`config.mk`:
```
export PLATFORM = ihp-sg13g2
export DESIGN_NAME = dram_arbiter
export DESIGN_NICKNAME = d
export VERILOG_FILES = /design/src/rtl/dram_arbiter.sv
export SDC_FILE = /design/constraint.sdc
export NUM_CORES = 2
export LEC_CHECK = 0
export BUFFER_PORTS_ARGS = -buffer_cell sg13g2_buf_2
export CAP_MARGIN = 10
export CORE_AREA = 30 30 639 642
export DETAILED_ROUTE_END_ITERATION = 16
export DIE_AREA = 0 0 669 672
export SLEW_MARGIN = 20
export SYNTH_ARGS = -nofsm -noshare
export SYNTH_HDL_FRONTEND = slang
export SYNTH_SLANG_ARGS = --single-unit
```
`constraint.sdc`:
```
create_clock -name clk -period 3.65 [get_ports clk]
set_input_delay 0.73 -clock clk [delete_from_list [all_inputs] [get_ports clk]]
set_output_delay 0.73 -clock clk [all_outputs]
set_load 0.005 [all_outputs]
```
`src/rtl/dram_arbiter.sv`:
```
// rtl/dram_arbiter.sv - round-robin arbiter granting one of two requesters a DRAM port group
// Drives the captured request until every enabled lane has returned or the timeout expires.
module dram_arbiter #(
  parameter int LANES   = 8,
  parameter int TIMEOUT = 64
) (
  input  logic                  clk,
  input  logic                  reset,
  input  logic [1:0]            req,
  input  logic [2*LANES-1:0]    req_en,
  input  logic [1:0]            req_rdwr,
  input  logic [2*LANES*64-1:0] req_addr,
  input  logic [2*LANES*8-1:0]  req_wdata,
  output logic [1:0]            gnt,
  output logic [1:0]            done,
  output logic [1:0]            err,
  output logic [2*LANES-1:0]    rvalid,
  output logic [2*LANES*8-1:0]  rdata,
  output logic [LANES-1:0]      dram_en,
  output logic                  dram_rdwr,
  output logic [LANES*64-1:0]   dram_addr,
  output logic [LANES*8-1:0]    dram_wdata,
  input  logic [LANES*8-1:0]    dram_data,
  input  logic [LANES-1:0]      dram_valid
);
  localparam int CW = $clog2(TIMEOUT + 1);

  typedef enum logic [1:0] {IDLE, BUSY, DONE} state_t;

  state_t              state;
  logic                owner;
  logic                last_grant;
  logic [LANES-1:0]    en_q;
  logic                rdwr_q;
  logic [LANES*64-1:0] addr_q;
  logic [LANES*8-1:0]  wdata_q;
  logic [LANES-1:0]    seen;
  logic [CW-1:0]       cnt;

  logic             sel;
  logic             busy;
  logic             complete;
  logic [LANES-1:0] hit;
  logic [1:0]       owner_oh;

  // On a tie the requester that did not win last time goes first.
  assign sel      = (req == 2'b11) ? ~last_grant : req[1];
  assign busy     = (state == BUSY);
  assign hit      = dram_valid & en_q;
  assign complete = ((seen | hit) == en_q);
  assign owner_oh = owner ? 2'b10 : 2'b01;

  always_ff @(posedge clk) begin
    if (!reset) begin
      state      <= IDLE;
      owner      <= 1'b0;
      last_grant <= 1'b1;
      en_q       <= '0;
      rdwr_q     <= 1'b0;
      addr_q     <= '0;
      wdata_q    <= '0;
      seen       <= '0;
      cnt        <= '0;
      gnt        <= 2'b00;
      done       <= 2'b00;
      err        <= 2'b00;
    end else begin
      gnt  <= 2'b00;
      done <= 2'b00;
      err  <= 2'b00;
      case (state)
        IDLE: begin
          if (|req) begin
            state      <= BUSY;
            owner      <= sel;
            last_grant <= sel;
            en_q       <= sel ? req_en[LANES +: LANES] : req_en[0 +: LANES];
            rdwr_q     <= req_rdwr[sel];
            addr_q     <= sel ? req_addr[LANES*64 +: LANES*64] : req_addr[0 +: LANES*64];
            wdata_q    <= sel ? req_wdata[LANES*8 +: LANES*8] : req_wdata[0 +: LANES*8];
            seen       <= '0;
            cnt        <= '0;
            gnt        <= sel ? 2'b10 : 2'b01;
          end
        end
        BUSY: begin
          seen <= seen | hit;
          cnt  <= cnt + CW'(1);
          // A lane set finishing on the last allowed cycle is still a success.
          if (complete) begin
            state <= DONE;
            done  <= owner_oh;
          end else if (cnt == CW'(TIMEOUT - 1)) begin
            state <= DONE;
            done  <= owner_oh;
            err   <= owner_oh;
          end
        end
        DONE:    state <= IDLE;
        default: state <= IDLE;
      endcase
    end
  end

  always_comb begin
    dram_en    = '0;
    dram_rdwr  = 1'b0;
    dram_addr  = '0;
    dram_wdata = '0;
    rvalid     = '0;
    rdata      = '0;
    if (busy) begin
      dram_en    = en_q;
      dram_rdwr  = rdwr_q;
      dram_addr  = addr_q;
      dram_wdata = wdata_q;
      if (owner) begin
        rvalid[LANES +: LANES]     = hit;
        rdata[LANES*8 +: LANES*8]  = dram_data;
      end else begin
        rvalid[0 +: LANES]         = hit;
        rdata[0 +: LANES*8]        = dram_data;
      end
    end
  end

endmodule

```
==> impl.org <==
** Place
- Routability-driven placement finished with a final weighted congestion of 0.712.
- After detailed placement, the total cell area comes to ~83000 um2.
- The wire-length estimate of the detail-placed layout is around 360000 um.
- The count of buffers added on input and output ports is between 1500 and 2000.
- At the placement stage, the worst setup path has a slack of between 1 and 1.5 ns.

** Final layout
- Seq. cell area :: between 20000 and 30000 um2
- Counting the fill cells in the layout gives 25987.
- The finished cells cover 88000 um2.
- The area growth from synthesis to layout is 44.3%.
- Cells with a size suffix above 1 make up ~33% of the layout.
- At the end of the flow, the number of nets in the layout was about 7600.
- Summing all multi-input logic gate instances after layout gives about 25000 um2.

** Detailed routing
- The detail route stage leaves a number of antenna-violating nets equal to 0.
- Routed wire per std cell :: 61.1 um
- After detailed routing, no signal wire sits above Metal5.
- Detailed routing placed a total of approximately 21000 um of wire on Metal4.
- Metal2 routed wirelength after detailed routing :: about 190000 um
- The final route contains 37576 vias.
- In this run, the number of DRC markers left after iteration 0 of detailed routing was roughly 3500.
- In the routed design, unresolved DRC markers number 0.
- Wires add up to between 300000 and 400000 um.
- Routed wire length on Metal3 :: around 180000 um
- 1st-pass router iterations :: 7
- Number of vias per cell :: slightly below 6

** Synthesis
- Combinational family with the most area after synthesis :: multiplexers
- Most frequent cells after synthesis :: 724 x sg13g2_and2_1, 610 x sg13g2_dfrbpq_1, 594 x sg13g2_inv_1
- Top area cells in the synthesized netlist :: sg13g2_dfrbpq_1 49%, sg13g2_mux2_1 17%, sg13g2_and2_1 11%
- Area fraction of the dominant cell type after synthesis :: about 49%
- Summing the areas of all compound-gate instances in the mapped netlist gives between 10% and 20% of the synthesized area.
- Multiplexer area fraction after synthesis :: 17.4%
- Seq/Total Area, Yosys :: just under 50%
- Library cell with the largest summed area after synthesis :: sg13g2_dfrbpq_1
- Dominant register cell in the synthesized netlist :: sg13g2_dfrbpq_1
- Unique masters post-synth :: 30
- Area share of and/or/nand/nor cells after synthesis :: a little under an eighth
- After technology mapping, the gate count stands at between 3000 and 4000.
- Netlist Area Pre-Place :: approximately 60000 um2
- Synthesis inferred 610 register bits.
- The synthesized netlist devotes less than 1% of its cell area to XOR and XNOR gates.
- A synthesized cell averages 17.4 um2.
- Most frequent cell after synthesis :: sg13g2_and2_1
- For this run, the number of Yosys warnings is 1.

** Critical path
- At the worst endpoint, the required time is a little under 3 ns.
- The worst setup path is launched from a register.
- The worst setup path is of the register to output port kind.
- Across all register-to-register paths, the minimum setup slack is between 1.5 and 2 ns.
- Data arrives at the worst endpoint at around 2.1 ns.
- Critical path fanouts, max :: 8
- Critical Path End Type :: output port

** Timing
- Headroom to the max-slew limit came out at approximately four fifths.
- Final WS setup :: 0.802 ns
- For the final database, setup skew stands at 0.0439 ns.
- Transition time at the pin with the least slew margin :: 0.505 ns
- Final number of hold-violating endpoints :: 0
- Of the available clock period, the critical path in the final layout requires about four fifths.
- Setup violations, final :: 0
- For this run, the top clock speed supported by timing is between 0.3 and 0.4 GHz.
- Tmin final :: 2.85 ns
- The final max-slew violation count was 0.
- Accumulated negative setup slack :: 0 ns
- Unrepaired setup endpoints after global routing :: no
- The number of max-fanout violations in the final report is 2.

** Floorplanning
- Floorplan die area :: approximately 450000 um2
- Ports :: about 2000
- Tap cell count :: 0
- Height of the die :: 672 um
- Core Box Area :: 370000 um2
- Measured along the x axis, the die boundary spans 669 um.
- Once the floorplan was initialized, standard cells occupied between 10% and 20% of the core.
- Floorplan row count :: approximately 160

** Power
- Sequential share of power :: 51.9%
- The analysis attributes to cell leakage a power of ~18000 nW.
- Power spread over the standard cell area amounts to around 230 nW/um2.
- Combinational Power Share :: 18.3%
- The worst-case IR drop observed on VDD is 0.00599 V.
- Summed over all nets, the switching power comes to 4.76 mW.
- Net switching is between 20% and 30% of the power.
- The clock network is responsible for between 20 and 30% of the overall power.
- Internal power comes to 15.8 mW.

** Min path
- Hold/Removal Path Class :: register to register

** Clock tree
- Buffers inserted to repair hold after CTS numbered 0.
- After clock tree synthesis, the repair step resized 0 gates.
- Clock latency of the later-clocked register in the worst-skew pair :: ~0.4 ns
- Buffers added to address setup during post-CTS repair amount to 0.
- The clock drives 610 sinks.
- The tree is rooted in a sg13g2_buf_16.
- After clock tree synthesis, the clock-pin slew on the worst setup and hold paths is about 0.030 ns.
- TritonCTS built the clock tree.
- The H-tree was split into 4 levels.
- Clock Path Buffers :: 3
- Total clock buffers created by CTS :: 94

** Run status
- The flow ran to the end, but the final reports show violations.
- Violations in the final reports :: max-fanout violations

** Global routing
- Number of antenna violations at the first check in global routing :: between 150 and 200
- Via count of the first global-routing pass :: around 36000
- Largest net degree at the start of global routing :: 17
- The first global-routing pass estimated around 470000 um of wire.
- Total global routing track utilization :: a little over a tenth
- The total overflow left after global routing is 0.

** Run
- Max-cap violations in this run came to 0.
-- layer usage --
layer | vias to the layer above | global-route usage (%)
Metal1 | 17279 | -
Metal2 | 18116 | 24.8
Metal3 | 1881 | 17.8
Metal4 | 300 | 0.763
Metal5 | - | 0.0337
-- cell usage in the layout, fill, tap and decap left out, drive strengths merged --
cell type / instances
nor2: 36
inv: 598
or4: 1
nor3: 4
and2: 724
nor2b: 12
nand2: 17
nand2b: 1
or2: 3
tiehi: 610
nor4: 2
mux2: 586
a22oi: 591
xor2: 2
dfrbpq: 610
and3: 3
o21ai: 12
buf: 2515
a21o: 2
nand4: 3
antennanp: 30
a21oi: 6
nand3: 3
-- power by group through the flow --
stage               Sequential, mW  Clock, mW  Combinational, mW
detailed placement            10.7          0               3.72
global route                  10.7       6.44               4.09
finish                        10.7       6.16               3.76
floorplan                     10.5          0               2.05
CTS                           10.7       6.20               3.74
global placement              10.7          0               3.70
-- per-stage QoR --
stage	total power, mW	util [%]	hold slack [ns]	std cells
5_1_grt	21.3	23.7	0.284	6354
2_1_floorplan	12.5	-	0.280	4125
3_5_place_dp	14.5	22.5	0.305	6240
4_1_cts	20.6	23.7	0.244	6341
6_report	20.6	23.8	0.313	6371
3_3_place_gp	14.4	22.5	0.301	6240
-- worst max-delay path, stage by stage, from the launching register on --
cell	delay (ns)
sg13g2_dfrbpq_1	0.25
sg13g2_nand2b_1	0.20
sg13g2_nor2_1	0.38
sg13g2_buf_2	0.25
sg13g2_buf_1	0.20
sg13g2_buf_2	0.16
sg13g2_buf_1	0.14
sg13g2_and2_1	0.11
sg13g2_buf_2	0.08
-- worst paths after layout --
check,startpoint,to,depth (start not counted)
hold / removal,addr_q[258],addr_q[258],2
setup / recovery,state[0],rdata[12],8
setup reg to reg,state[0],addr_q[216],10
hold reg to reg,addr_q[258],addr_q[258],2
-- flip-flops by register name, summed over array words and instances, names as in the netlist --
register and cells:
err 2, owner 1, rdwr_q 1, last_grant 1
gnt 2, addr_q 512, cnt 7, wdata_q 64
seen 8, state 2, en_q 8, done 2
-- kinds of logic after synthesis --
group / Yosys count
other: 1
AND/OR/NAND/NOR: 809
AO/OA/AOI/OAI: 611
flip-flops: 610
buffers and inverters: 897
multiplexers: 586
XOR/XNOR: 2
-- final cells by class --
cell class / instances / share of cell area [%]
Tie cell: 610 / 5.03
Antenna cell: 30 / 0.185
Clock buffer: 98 / 5.02
Multi-Input combinational cell: 2008 / 27.9
Timing Repair Buffer: 2417 / 24.2
Sequential cell: 610 / 33.9
Clock inverter: 3 / 0.0185
Inverter: 595 / 3.68
(Power assumes the default switching activity.)
